File: src/rtl/fetch_buffer_pkg.sv
// Shared fetch/decode definitions: word widths, reset PC and the queued entry.
package fetch_buffer_pkg;

  localparam int INSTR_W = 32;
  localparam int PC_W    = 32;

  localparam logic [0:PC_W-1] RESET_PC = 32'h80020000;

  // One queued instruction: the PC it was fetched from and the word itself.
  typedef struct packed {
    logic [0:PC_W-1]    pc;
    logic [0:INSTR_W-1] instr;
  } fb_entry_t;

endpackage

File: src/rtl/fetch_buffer_if.sv
// Fetch-side and decode-side signals of the instruction buffer.
// master = fetch/decode environment, slave = the buffer itself.
interface fetch_buffer_if #(
  parameter int ADDR_W = 32
);
  import fetch_buffer_pkg::*;

  logic                 in_valid;
  logic [0:ADDR_W-1]    pc_in;
  logic [0:INSTR_W-1]   instr_in;
  logic                 flush;
  logic                 out_ready;
  logic                 out_valid;
  logic [0:ADDR_W-1]    pc_out;
  logic [0:INSTR_W-1]   instr_out;
  logic                 stall;
  logic                 overflow_err;

  modport master (
    output in_valid, pc_in, instr_in, flush, out_ready,
    input  out_valid, pc_out, instr_out, stall, overflow_err
  );

  modport slave (
    input  in_valid, pc_in, instr_in, flush, out_ready,
    output out_valid, pc_out, instr_out, stall, overflow_err
  );

endinterface

File: src/rtl/fetch_buffer_fifo_ram.sv
// Entry storage for the fetch buffer: one synchronous write port and one
// asynchronous read port so the head entry is visible without a read cycle.
module fifo_ram
  import fetch_buffer_pkg::*;
#(
  parameter int DEPTH = 4,
  parameter int PTR_W = 2
) (
  input  logic             clk,
  input  logic             we,
  input  logic [PTR_W-1:0] waddr,
  input  fb_entry_t        wdata,
  input  logic [PTR_W-1:0] raddr,
  output fb_entry_t        rdata
);

  fb_entry_t mem [DEPTH];

  // Write the pushed entry; contents need no reset since count gates reads.
  always_ff @(posedge clk) begin
    if (we) begin
      mem[waddr] <= wdata;
    end
  end

  assign rdata = mem[raddr];

endmodule

File: src/rtl/fetch_buffer.sv
// Instruction buffer between fetch and decode. Queues (PC, instr) pairs,
// shows the head entry to decode, and raises stall one entry early so the
// word already in flight from memory always finds a free slot.
module fetch_buffer
  import fetch_buffer_pkg::*;
#(
  parameter int DEPTH  = 4,
  parameter int ADDR_W = 32
) (
  input  logic          clk,
  input  logic          rst_n,
  fetch_buffer_if.slave bus
);

  localparam int PTR_W = $clog2(DEPTH);
  localparam int CNT_W = PTR_W + 1;
  localparam logic [CNT_W-1:0] FULL_CNT  = CNT_W'(DEPTH);
  localparam logic [CNT_W-1:0] STALL_CNT = CNT_W'(DEPTH - 1);

  logic [PTR_W-1:0] rd_ptr_reg;
  logic [PTR_W-1:0] wr_ptr_reg;
  logic [CNT_W-1:0] count_reg;
  logic             overflow_reg;

  logic      not_empty;
  logic      full;
  logic      pop;
  logic      push;
  logic      drop;
  fb_entry_t wr_entry;
  fb_entry_t rd_entry;

  assign not_empty = (count_reg != '0);
  assign full      = (count_reg == FULL_CNT);
  // A pop frees the head this cycle, so a push into a full queue still fits.
  assign pop       = not_empty && bus.out_ready && !bus.flush;
  assign push      = bus.in_valid && !bus.flush && (!full || pop);
  assign drop      = bus.in_valid && !bus.flush && full && !pop;

  assign wr_entry.pc    = PC_W'(bus.pc_in);
  assign wr_entry.instr = bus.instr_in;

  fifo_ram #(
    .DEPTH (DEPTH),
    .PTR_W (PTR_W)
  ) u_ram (
    .clk   (clk),
    .we    (push),
    .waddr (wr_ptr_reg),
    .wdata (wr_entry),
    .raddr (rd_ptr_reg),
    .rdata (rd_entry)
  );

  // Pointer and occupancy tracking; flush empties the queue in one cycle.
  always_ff @(posedge clk) begin
    if (!rst_n) begin
      rd_ptr_reg <= '0;
      wr_ptr_reg <= '0;
      count_reg  <= '0;
    end else if (bus.flush) begin
      rd_ptr_reg <= '0;
      wr_ptr_reg <= '0;
      count_reg  <= '0;
    end else begin
      if (push) begin
        wr_ptr_reg <= wr_ptr_reg + PTR_W'(1);
      end
      if (pop) begin
        rd_ptr_reg <= rd_ptr_reg + PTR_W'(1);
      end
      if (push && !pop) begin
        count_reg <= count_reg + CNT_W'(1);
      end else if (pop && !push) begin
        count_reg <= count_reg - CNT_W'(1);
      end
    end
  end

  // Sticky record of a dropped word; only reset clears it, flush does not.
  always_ff @(posedge clk) begin
    if (!rst_n) begin
      overflow_reg <= 1'b0;
    end else if (drop) begin
      overflow_reg <= 1'b1;
    end
  end

  assign bus.out_valid    = not_empty;
  assign bus.pc_out       = not_empty ? ADDR_W'(rd_entry.pc) : '0;
  assign bus.instr_out    = not_empty ? rd_entry.instr : '0;
  assign bus.stall        = (count_reg >= STALL_CNT);
  assign bus.overflow_err = overflow_reg;

endmodule

File: src/flat_wrapper.sv
// flat-port wrapper written by rule: the top's interface ports become plain ports
module fetch_buffer_flat import fetch_buffer_pkg::*;
#(
  parameter int DEPTH  = 4,
  parameter int ADDR_W = 32
)
  (clk, rst_n, bus_in_valid, bus_pc_in, bus_instr_in, bus_flush, bus_out_ready, bus_out_valid, bus_pc_out, bus_instr_out, bus_stall, bus_overflow_err);
  fetch_buffer_if #(.ADDR_W(ADDR_W)) bus_i ();
  input  logic clk;
  input  logic rst_n;
  input wire logic [$bits(bus_i.in_valid)-1:0] bus_in_valid;
  input wire logic [$bits(bus_i.pc_in)-1:0] bus_pc_in;
  input wire logic [$bits(bus_i.instr_in)-1:0] bus_instr_in;
  input wire logic [$bits(bus_i.flush)-1:0] bus_flush;
  input wire logic [$bits(bus_i.out_ready)-1:0] bus_out_ready;
  output wire logic [$bits(bus_i.out_valid)-1:0] bus_out_valid;
  output wire logic [$bits(bus_i.pc_out)-1:0] bus_pc_out;
  output wire logic [$bits(bus_i.instr_out)-1:0] bus_instr_out;
  output wire logic [$bits(bus_i.stall)-1:0] bus_stall;
  output wire logic [$bits(bus_i.overflow_err)-1:0] bus_overflow_err;
  assign bus_i.in_valid = bus_in_valid;
  assign bus_i.pc_in = bus_pc_in;
  assign bus_i.instr_in = bus_instr_in;
  assign bus_i.flush = bus_flush;
  assign bus_i.out_ready = bus_out_ready;
  assign bus_out_valid = bus_i.out_valid;
  assign bus_pc_out = bus_i.pc_out;
  assign bus_instr_out = bus_i.instr_out;
  assign bus_stall = bus_i.stall;
  assign bus_overflow_err = bus_i.overflow_err;
  fetch_buffer #(.DEPTH(DEPTH), .ADDR_W(ADDR_W)) u_core (.clk(clk), .rst_n(rst_n), .bus(bus_i));
endmodule
File: config.mk
export PLATFORM = ihp-sg13g2
export DESIGN_NAME = fetch_buffer_flat
export DESIGN_NICKNAME = d
export VERILOG_FILES = /design/src/rtl/fetch_buffer_pkg.sv /design/src/rtl/fetch_buffer_if.sv /design/src/rtl/fetch_buffer_fifo_ram.sv /design/src/rtl/fetch_buffer.sv /design/src/flat_wrapper.sv
export SDC_FILE = /design/constraint.sdc
export NUM_CORES = 1
export LEC_CHECK = 0
export ABC_AREA = 1
export BUFFER_PORTS_ARGS = -buffer_cell sg13g2_buf_2
export CAP_MARGIN = 0
export CORE_MARGIN = 22
export CORE_UTILIZATION = 50
export CTS_CLUSTER_SIZE = 8
export DETAILED_ROUTE_END_ITERATION = 7
export GPL_ROUTABILITY_DRIVEN = 0
export MAX_ROUTING_LAYER = Metal4
export PLACE_DENSITY = 0.71
export SYNTH_ARGS = -nofsm -noshare
export SYNTH_HDL_FRONTEND = slang
export SYNTH_SLANG_ARGS = --single-unit
File: constraint.sdc
create_clock -name clk -period 2.9 [get_ports clk]
set_input_delay 0.58 -clock clk [delete_from_list [all_inputs] [get_ports clk]]
set_output_delay 0.58 -clock clk [all_outputs]
set_load 0.02 [all_outputs]
Word level (Yosys, flattened, before mapping)
Memories as Yosys holds them, arrays and structs flattened. A register that Yosys moved wholly into a read port is not among the register bits.
Index checks and enable logic that the tools add are counted.
{"block": "classes", "addsub": 4, "mul": 0, "div_mod_pow": 0, "magnitude_cmp": 1, "eq_ne": 1, "shifts": 0, "mux": 8, "bitwise": 1, "n_reduce_logical": 16}
{"operator": "two-way mux 32 bit", "count": 2}
{"operator": "logical AND 1 bit", "count": 8}
{"operator": "two-way mux 3 bit", "count": 2}
{"operator": "adder 2 x 1 -> 2 bit, second input constant", "count": 2}
{"operator": "logical NOT 1 bit", "count": 4}
{"operator": "two-way mux 2 bit", "count": 2}
{"operator": "adder 3 x 1 -> 3 bit, second input constant", "count": 1}
{"operator": "== test 3 bit, second input constant", "count": 1}
{"operator": ">= comparator 3 x 2 -> 1 bit, second input constant", "count": 1}
{"operator": "nonzero test 3 bit", "count": 1}
{"operator": "subtractor 3 x 1 -> 3 bit, second input constant", "count": 1}
{"operator": "two-way mux 1 bit", "count": 2}
{"operator": "nonzero test 2 bit", "count": 1}
{"operator": "OR reduction 2 bit", "count": 1}
{"operator": "logical OR 1 bit", "count": 1}
{"operator": "inverter 1 bit", "count": 1}
{"block": "word_totals", "reg_bits": 8, "latchBits": 0, "ram_bits": 256, "rom_bits": 0, "output_inout_bits": 67, "wordCells": 36, "n_memories": 1}
{"memory": "u_core.u_ram.mem", "words": 4, "width": 64, "rd": 1, "rd_clocked_by_memory_dff": 1, "wr": 1, "line": "fetch_buffer_fifo_ram.sv:17", "source": "fb_entry_t mem [DEPTH];"}

Depth between registers and ports, before layout
Gate-level depths: netlist of the first run.
{"block": "depth", "ltp_word": 9, "depth_mapped": 12}

By module
A second synthesis of the first run with hierarchy kept.
{"block": "unflattened", "hier_cells": 1863, "hier_area_um2": 26876.7}
{"mod": "fifo_ram", "n_inst": 1, "cells_each": 1729, "area_per_inst_um2": 25410.7}
{"mod": "fetch_buffer", "n_inst": 1, "cells_each": 134, "area_per_inst_um2": 1466.0}

Worst setup path before layout of the first run
Ideal clock, no wire load.
{"block": "synth_timing", "kind": "flip-flop to output port", "start": "register u_core.count_reg[0]", "end": "output port bus_instr_out[10]", "t_arrival_ns": 0.897, "setup_slack_ns": 1.423, "stages_incl_launch_ff": 6, "n_path_buf": 1, "cell_sequence": "dfrbpq_1 nor2_2 nand2_1 inv_1 buf_1 a21oi_1"}
{"block": "synth_between", "elab_chain_len": 2}
{"item": "start, declared", "line": "fetch_buffer.sv:22", "source": "logic [CNT_W-1:0] count_reg;"}
{"item": "start signal, assigned", "line": "fetch_buffer.sv:73", "source": "count_reg <= count_reg + CNT_W'(1);"}
{"item": "start signal, assigned", "line": "fetch_buffer.sv:75", "source": "count_reg <= count_reg - CNT_W'(1);"}
{"item": "nonzero test 3 bit", "line": "fetch_buffer.sv:33", "source": "assign not_empty = (count_reg != '0);"}
{"item": "named net bus_out_valid", "line": "flat_wrapper.sv:16", "source": "output wire logic [$bits(bus_i.out_valid)-1:0] bus_out_valid;"}
{"item": "two-way mux 32 bit", "line": "fetch_buffer.sv:91", "source": "assign bus.instr_out = not_empty ? rd_entry.instr : '0;"}
{"item": "end, declared", "line": "flat_wrapper.sv:18", "source": "output wire logic [$bits(bus_i.instr_out)-1:0] bus_instr_out;"}
The timed path passes the listed nets, and every way through them passes these cells.

==> results of run 1 <==
worst max path at each step:
stage                        startpoint                 endpoint  slack, ns  depth (start not counted)
floorplan           u_core.count_reg[0]        bus_instr_out[10]       1.42                          5
CTS                           flip-flop        bus_instr_out[25]       0.57                          9
global route                  flip-flop            bus_pc_out[2]       0.41                          9
finish                        flip-flop        bus_instr_out[25]       0.64                          9
global placement              bus_flush  u_core.u_ram.mem[0][34]       0.81                         10
detailed placement            bus_flush  u_core.u_ram.mem[0][41]       0.78                         10
per-stage QoR:
| step | worst slack (ns) | power [uW] | instance area (sq um) | hold WS [ns] | cells |
|---|---|---|---|---|---|
| after detailed placement | 0.7784 | 6151 | 26390 | 0.2789 | 1931 |
| final | 0.6391 | 9496 | 28460 | 0.2833 | 1981 |
| after global placement | 0.8124 | 6127 | 26390 | 0.2749 | 1931 |
| after CTS | 0.5686 | 9523 | 28460 | 0.2863 | 1981 |
| after floorplan | 1.423 | 5978 | 25220 | 0.2653 | 1728 |
| after global routing | 0.4066 | 9760 | 28460 | 0.2966 | 1981 |
placed cells by master (no fill, tap or decap):
cell      synthesis  routed
a21oi_1         130     130
buf_1            50     166
buf_16            5      41
buf_2            14     142
buf_4            28       1
buf_8             9       9
dfrbpq_1        266     266
inv_1           143     143
inv_2             3       3
nand2_1         257     257
nand2_2          13      13
nand2b_1        129     129
nand3_1          71      71
nor2_1           10      10
nor2_2            4       4
nor2b_1           3       3
nor2b_2           1       1
nor3_1            5       5
o21ai_1         320     320
tiehi             1     266
xnor2_1           1       1
cells by family after synthesis:
group           synth area share
flops                     0.5594
other cells            0.0003116
simple gates              0.1727
xor+xnor               0.0006232
compound gates            0.1753
buf+inv                  0.09168
per-layer routing:
| metal | wire length, um | global-route usage | up-vias |
|---|---|---|---|
| Metal3 | 19230 | 0.1336 | 80 |
| Metal2 | 23720 | 0.2054 | 4606 |
| Metal5 | 0 | - | - |
| Metal1 | - | - | 5737 |
| Metal4 | 419 | 0 | 0 |
worst reg2reg max path: cells and delay by family, from the launching register on:
family / cells / stage delay (ns)
compound gates: 1 / 0.13
buf+inv: 2 / 0.43
simple gates: 5 / 0.74
flops: 1 / 0.21
power groups by stage:
stage               Clock (uW)  Combinational (uW)  Sequential (uW)
global placement             0                 551             5580
floorplan                    0                 434             5540
detailed placement           0                 566             5590
finish                    3370                 575             5550
global route              3540                 652             5570
CTS                       3400                 571             5550
cell type report:
type	count	area, sq um
clock buffers	50	2072
inverters	146	800.2
flip-flops and latches	266	13030
fillers	2379	17160
tie cells	266	1931
repair buffers	309	2508
multi-input cells	944	8119
==> qor.csv, run 1 <==
stage,metric,value,unit
yosys,mean post-synth cell area,15.92,sq um
clock_tree,"Reg clk slew, reported paths",0.03,ns
yosys,"count leader, synth",o21ai_1,
setup_path,Crit Reg-Reg Endpoint,u_core.u_ram.mem[0][41],
setup_path,Top delay family on crit path,buffers and inverters,
power_and_ir_drop,part of the power in registers,0.584,
global_routing,largest net degree at the start of global routing,9,
yosys,synth top area cells,"dfrbpq_1 (56%), o21ai_1 (12%), nand2_1 (8.0%)",
setup_path,crit path kind,reg -> out,
detailed_routing,# DRC,0,
clock_tree,CTS tree,done,
setup_path,most frequent CP cell,buf_1,
yosys,top_reg_cell synth,dfrbpq_1,
floorplan,# rows,56,
power_and_ir_drop,sw frac,0.1600,
clock_tree,worst-skew pair later-pin latency,0.30,ns
setup_path,flop-to-flop setup slack,1.26,ns
power_and_ir_drop,Max rail drop VDD,20.97,mV
sta,slew of the pin with the lowest slew margin,0.4986,ns
min_path,min-delay src,u_core.u_ram.mem[1][13],
clock_tree,CTS Root Cell,buf_8,
min_path,Hold Path Class,reg -> reg,
floorplan,IO Pins,136,
setup_path,Worst Path Max Fanout,8,
placement,Port Buf Inserts,135,
sta,fmax,442.3,MHz
sta,clock skew,0.007330,ns
clock_tree,CTS-repair resized insts,0,
clock_tree,setup bufs post-CTS,0,
detailed_routing,Via Count,10420,
sta,max-slew violations,0,
setup_path,Startpoint Class,flip-flop,
global_routing,GR Util All Layers,0.1147,
sta,max-fanout violation count,0,
detailed_routing,routed wire length,43360,um
floorplan,die area,67520,sq um
flow_run,Max-Cap Viols,0,
floorplan,Chip Height,259.8,um
sta,Rel. slew slack,0.8012,
yosys,Synth area leader,dfrbpq_1,
power_and_ir_drop,Clock power frac,0.355,
power_and_ir_drop,cell leakage power,1.232,uW
placement,dpl hpwl,33520,um
power_and_ir_drop,Comb pwr share,0.061,
setup_path,r2r worst-path depth,8,
setup_path,Setup crit end kind,output pin,
setup_path,crit-path max cell delay,0.22,ns
global_routing,via count of the first global-routing pass,10830,
cells_and_area,post-layout util,0.6238,
clock_tree,cts hold-fix bufs,0,
floorplan,tap cell count,0,
sta,Setup Viol. Count Final,0,
status,status,"finished, final reports clean",
setup_path,CP bufs+invs,6,
detailed_routing,antenna-violating nets left,0,
detailed_routing,Vias/cell,5.261,
sta,Hold Fails Final Rpt,0,
detailed_routing,DRT Pass-1 Iters,4,
cells_and_area,Largest register FFs,256,
min_path,worst hold endpoint,u_core.u_ram.mem[1][13],
clock_tree,Sink Count,266,
setup_path,"slowest stage cell, crit path",dfrbpq_1,
cells_and_area,P&R area growth vs syn,22.18,%
detailed_routing,drt initial violations,446,
yosys,register area share after synthesis,0.5594,
setup_path,Critical Path RT,2.32,ns
detailed_routing,routed len/inst,21.89,um
power_and_ir_drop,Pint,7976,uW
yosys,share of Yosys cell area claimed by the top area cell type,0.5594,
yosys,Post-Syn Instances,1463,
global_routing,total grt overflow,0,
sta,crit path time final,2.261,ns
setup_path,CP arrival,1.68,ns
min_path,hold depth,2,
setup_path,RR Startpoint,u_core.count_reg[0],
yosys,Ys Warns,1,
floorplan,Core Area,45620,sq um
sta,Setup TNS,0,ns
yosys,Syn Std Cell Area,23290,sq um
yosys,distinct cell type count after synthesis,21,
sta,unrepaired setup endpoints after global routing,no,
floorplan,initial core utilization,0.5106,
yosys,register bit total from synthesis,266,
power_and_ir_drop,Switch Pwr,1519,uW
setup_path,CP Cell Sequence,inv_1 > buf_2 > buf_1 > buf_1 > buf_1 > a21oi_1 > o21ai_1 > a21oi_1 > buf_2,
clock_tree,H-tree depth,3,
power_and_ir_drop,P per Cell Area,333.7,nW/um^2
cells_and_area,share of post-route cells with drive strength above 1,0.1080,
global_routing,initial antenna violation count,0,
yosys,synth cell count leaders,"o21ai_1 (320), dfrbpq_1 (266), nand2_1 (257)",
floorplan,chip width,259.8,um
cells_and_area,Final Net Count,2045,
clock_tree,Max Root-Sink Buffers,3,
clock_tree,total CTS buffers,43,
global_routing,global-route wire length before repair,68500,um
cells_and_area,diode count,0,
sta,Tcrit/Tclk final,0.7796,
Power figures use the tool's default switching activity.
==> run 2: changes to the inputs <==
Clock period 2.9 ns to 2.1 ns, I/O delays scaled along.
==> qor.csv, run 2 (synthesized netlist as in run 1, its figures left out) <==
stage,metric,value,unit
status,status,"finished, final reports clean",
sta,Setup WS post-layout,0.1922,ns
power_and_ir_drop,Comb pwr share,0.061,
sta,Tcrit/Tclk final,0.9085,
setup_path,Setup crit end kind,output pin,
cells_and_area,P&R area growth vs syn,22.92,%
placement,pre-CTS setup slack,0.3356,ns
cells_and_area,Final Net Count,2054,
sta,unrepaired setup endpoints after global routing,no,
clock_tree,Max Root-Sink Buffers,3,
clock_tree,CTS tree,done,
detailed_routing,drt initial violations,442,
detailed_routing,Via Count,10590,
floorplan,Chip Height,259.8,um
setup_path,Critical Path RT,1.68,ns
setup_path,RR Startpoint,u_core.count_reg[0],
clock_tree,worst-skew pair later-pin latency,0.30,ns
sta,fmax,524.2,MHz
setup_path,Worst Path Max Fanout,8,
placement,placed insts,1940,
placement,dpl hpwl,34160,um
detailed_routing,# DRC,0,
sta,max-slew violations,0,
power_and_ir_drop,Max rail drop VDD,28.95,mV
clock_tree,CTS Root Cell,buf_8,
detailed_routing,antenna-violating nets left,0,
cells_and_area,diode count,0,
floorplan,die area,67520,sq um
floorplan,Core Area,45620,sq um
clock_tree,Sink Count,266,
power_and_ir_drop,Pint,11020,uW
detailed_routing,DRT Pass-1 Iters,5,
detailed_routing,routed len/inst,22.16,um
sta,clock skew,0.008344,ns
setup_path,Startpoint Class,flip-flop,
power_and_ir_drop,cell leakage power,1.220,uW
clock_tree,H-tree depth,3,
setup_path,Crit Reg-Reg Endpoint,u_core.u_ram.mem[3][16],
setup_path,CP arrival,1.49,ns
setup_path,flop-to-flop setup slack,0.62,ns
cells_and_area,"most common cell after layout, fill and taps aside",o21ai_1,
flow_run,Max-Cap Viols,0,
setup_path,r2r worst-path depth,10,
detailed_routing,Vias/cell,5.320,
cells_and_area,Largest register FFs,256,
sta,Worst Hold Slack,0.2831,ns
sta,crit path time final,1.908,ns
setup_path,Critical Path End,bus_pc_out[20],
power_and_ir_drop,part of the power in registers,0.584,
clock_tree,"Reg clk slew, reported paths",0.02,ns
cells_and_area,share of post-route cells with drive strength above 1,0.1141,
floorplan,tap cell count,0,
global_routing,global-route wire length before repair,69800,um
global_routing,via count of the first global-routing pass,10980,
cells_and_area,fill cell count,2404,
power_and_ir_drop,P per Cell Area,458.5,nW/um^2
placement,Port Buf Inserts,135,
sta,Rel. slew slack,0.9001,
sta,Setup Viol. Count Final,0,
floorplan,# rows,56,
cells_and_area,most frequent cells in the layout,"o21ai_1 (320), dfrbpq_1 (266), tiehi (266)",
detailed_routing,routed wire length,44090,um
cells_and_area,fin cells,1990,
sta,max-fanout violation count,0,
global_routing,largest net degree at the start of global routing,9,
floorplan,IO Pins,136,
setup_path,crit path kind,reg -> out,
clock_tree,setup bufs post-CTS,0,
min_path,Hold Path Class,in -> reg,
power_and_ir_drop,sw frac,0.1605,
floorplan,initial core utilization,0.5106,
power_and_ir_drop,Switch Pwr,2107,uW
power_and_ir_drop,Clock power frac,0.355,
sta,Setup TNS,0,ns
clock_tree,total CTS buffers,43,
sta,slew of the pin with the lowest slew margin,0.2505,ns
global_routing,total grt overflow,0,
global_routing,initial antenna violation count,0,
global_routing,GR Util All Layers,0.1174,
sta,Hold Fails Final Rpt,0,
floorplan,chip width,259.8,um
run 2: cell types whose count changed in the layout (fill, tap and decap cells not counted):
cell,before,now
buf_2,142,147
buf_8,9,14
inv_4,0,1
buf_4,1,2
buf_1,166,164
inv_1,143,141
inv_2,3,4
run 2: worst min-delay path by stage:
stage	endpoint	slack, ns	cells after the start	start
after floorplan	u_core.u_ram.mem[0][24]	0.27	2	u_core.u_ram.mem[0][24]
after global placement	u_core.u_ram.mem[0][5]	0.27	2	u_core.u_ram.mem[0][5]
after detailed placement	u_core.u_ram.mem[0][2]	0.28	2	u_core.u_ram.mem[0][2]
after CTS	u_core.bus.overflow_err	0.26	3	rst_n
after global routing	u_core.bus.overflow_err	0.26	3	rst_n
final	u_core.bus.overflow_err	0.28	3	rst_n
run 2: routing by layer:
layer / vias to the layer above / routed length [um] / track usage
Metal1: 5757 / - / -
Metal2: 4681 / 24210 / 0.2114
Metal3: 148 / 19160 / 0.1351
Metal4: 0 / 718 / 0.0007016
Metal5: - / 0 / -
run 2: power by group through the flow:
stage / clock, uW / combinational, uW / sequential [uW]
floorplan: 0 / 599 / 7660
global placement: 0 / 764 / 7700
detailed placement: 0 / 791 / 7710
CTS: 4720 / 799 / 7660
global route: 4890 / 910 / 7690
finish: 4660 / 804 / 7660
run 2: area by class of cell:
| cell class | instances | area (sq um) | area share |
|---|---|---|---|
| flip-flops and latches | 266 | 13030 | 0.4551 |
| inverters | 146 | 807.4 | 0.02820 |
| repair buffers | 318 | 2671 | 0.09328 |
| multi-input cells | 944 | 8119 | 0.2836 |
| clock buffers | 50 | 2072 | 0.07237 |
| tie cells | 266 | 1931 | 0.06743 |
run 2: worst max-delay path, stage by stage (launching register included):
cell,delay [ns]
dfrbpq_1,0.16
inv_1,0.19
buf_1,0.27
buf_1,0.22
nand3_1,0.11
a21oi_1,0.11
buf_2,0.13
run 2: metrics by stage:
step,utilization,area (sq um),power [uW]
floorplan,-,25220,8255
global route,0.6276,28630,13500
global placement,0.5820,26550,8469
finish,0.6276,28630,13130
CTS,0.6274,28620,13180
detailed placement,0.5820,26550,8505
run 2: timing repair:
action / 4_1_cts / 5_1_grt
resized for setup: 0 / 4
endpoints found under the setup margin: 0 / 24
hold buffers: 0 / 0
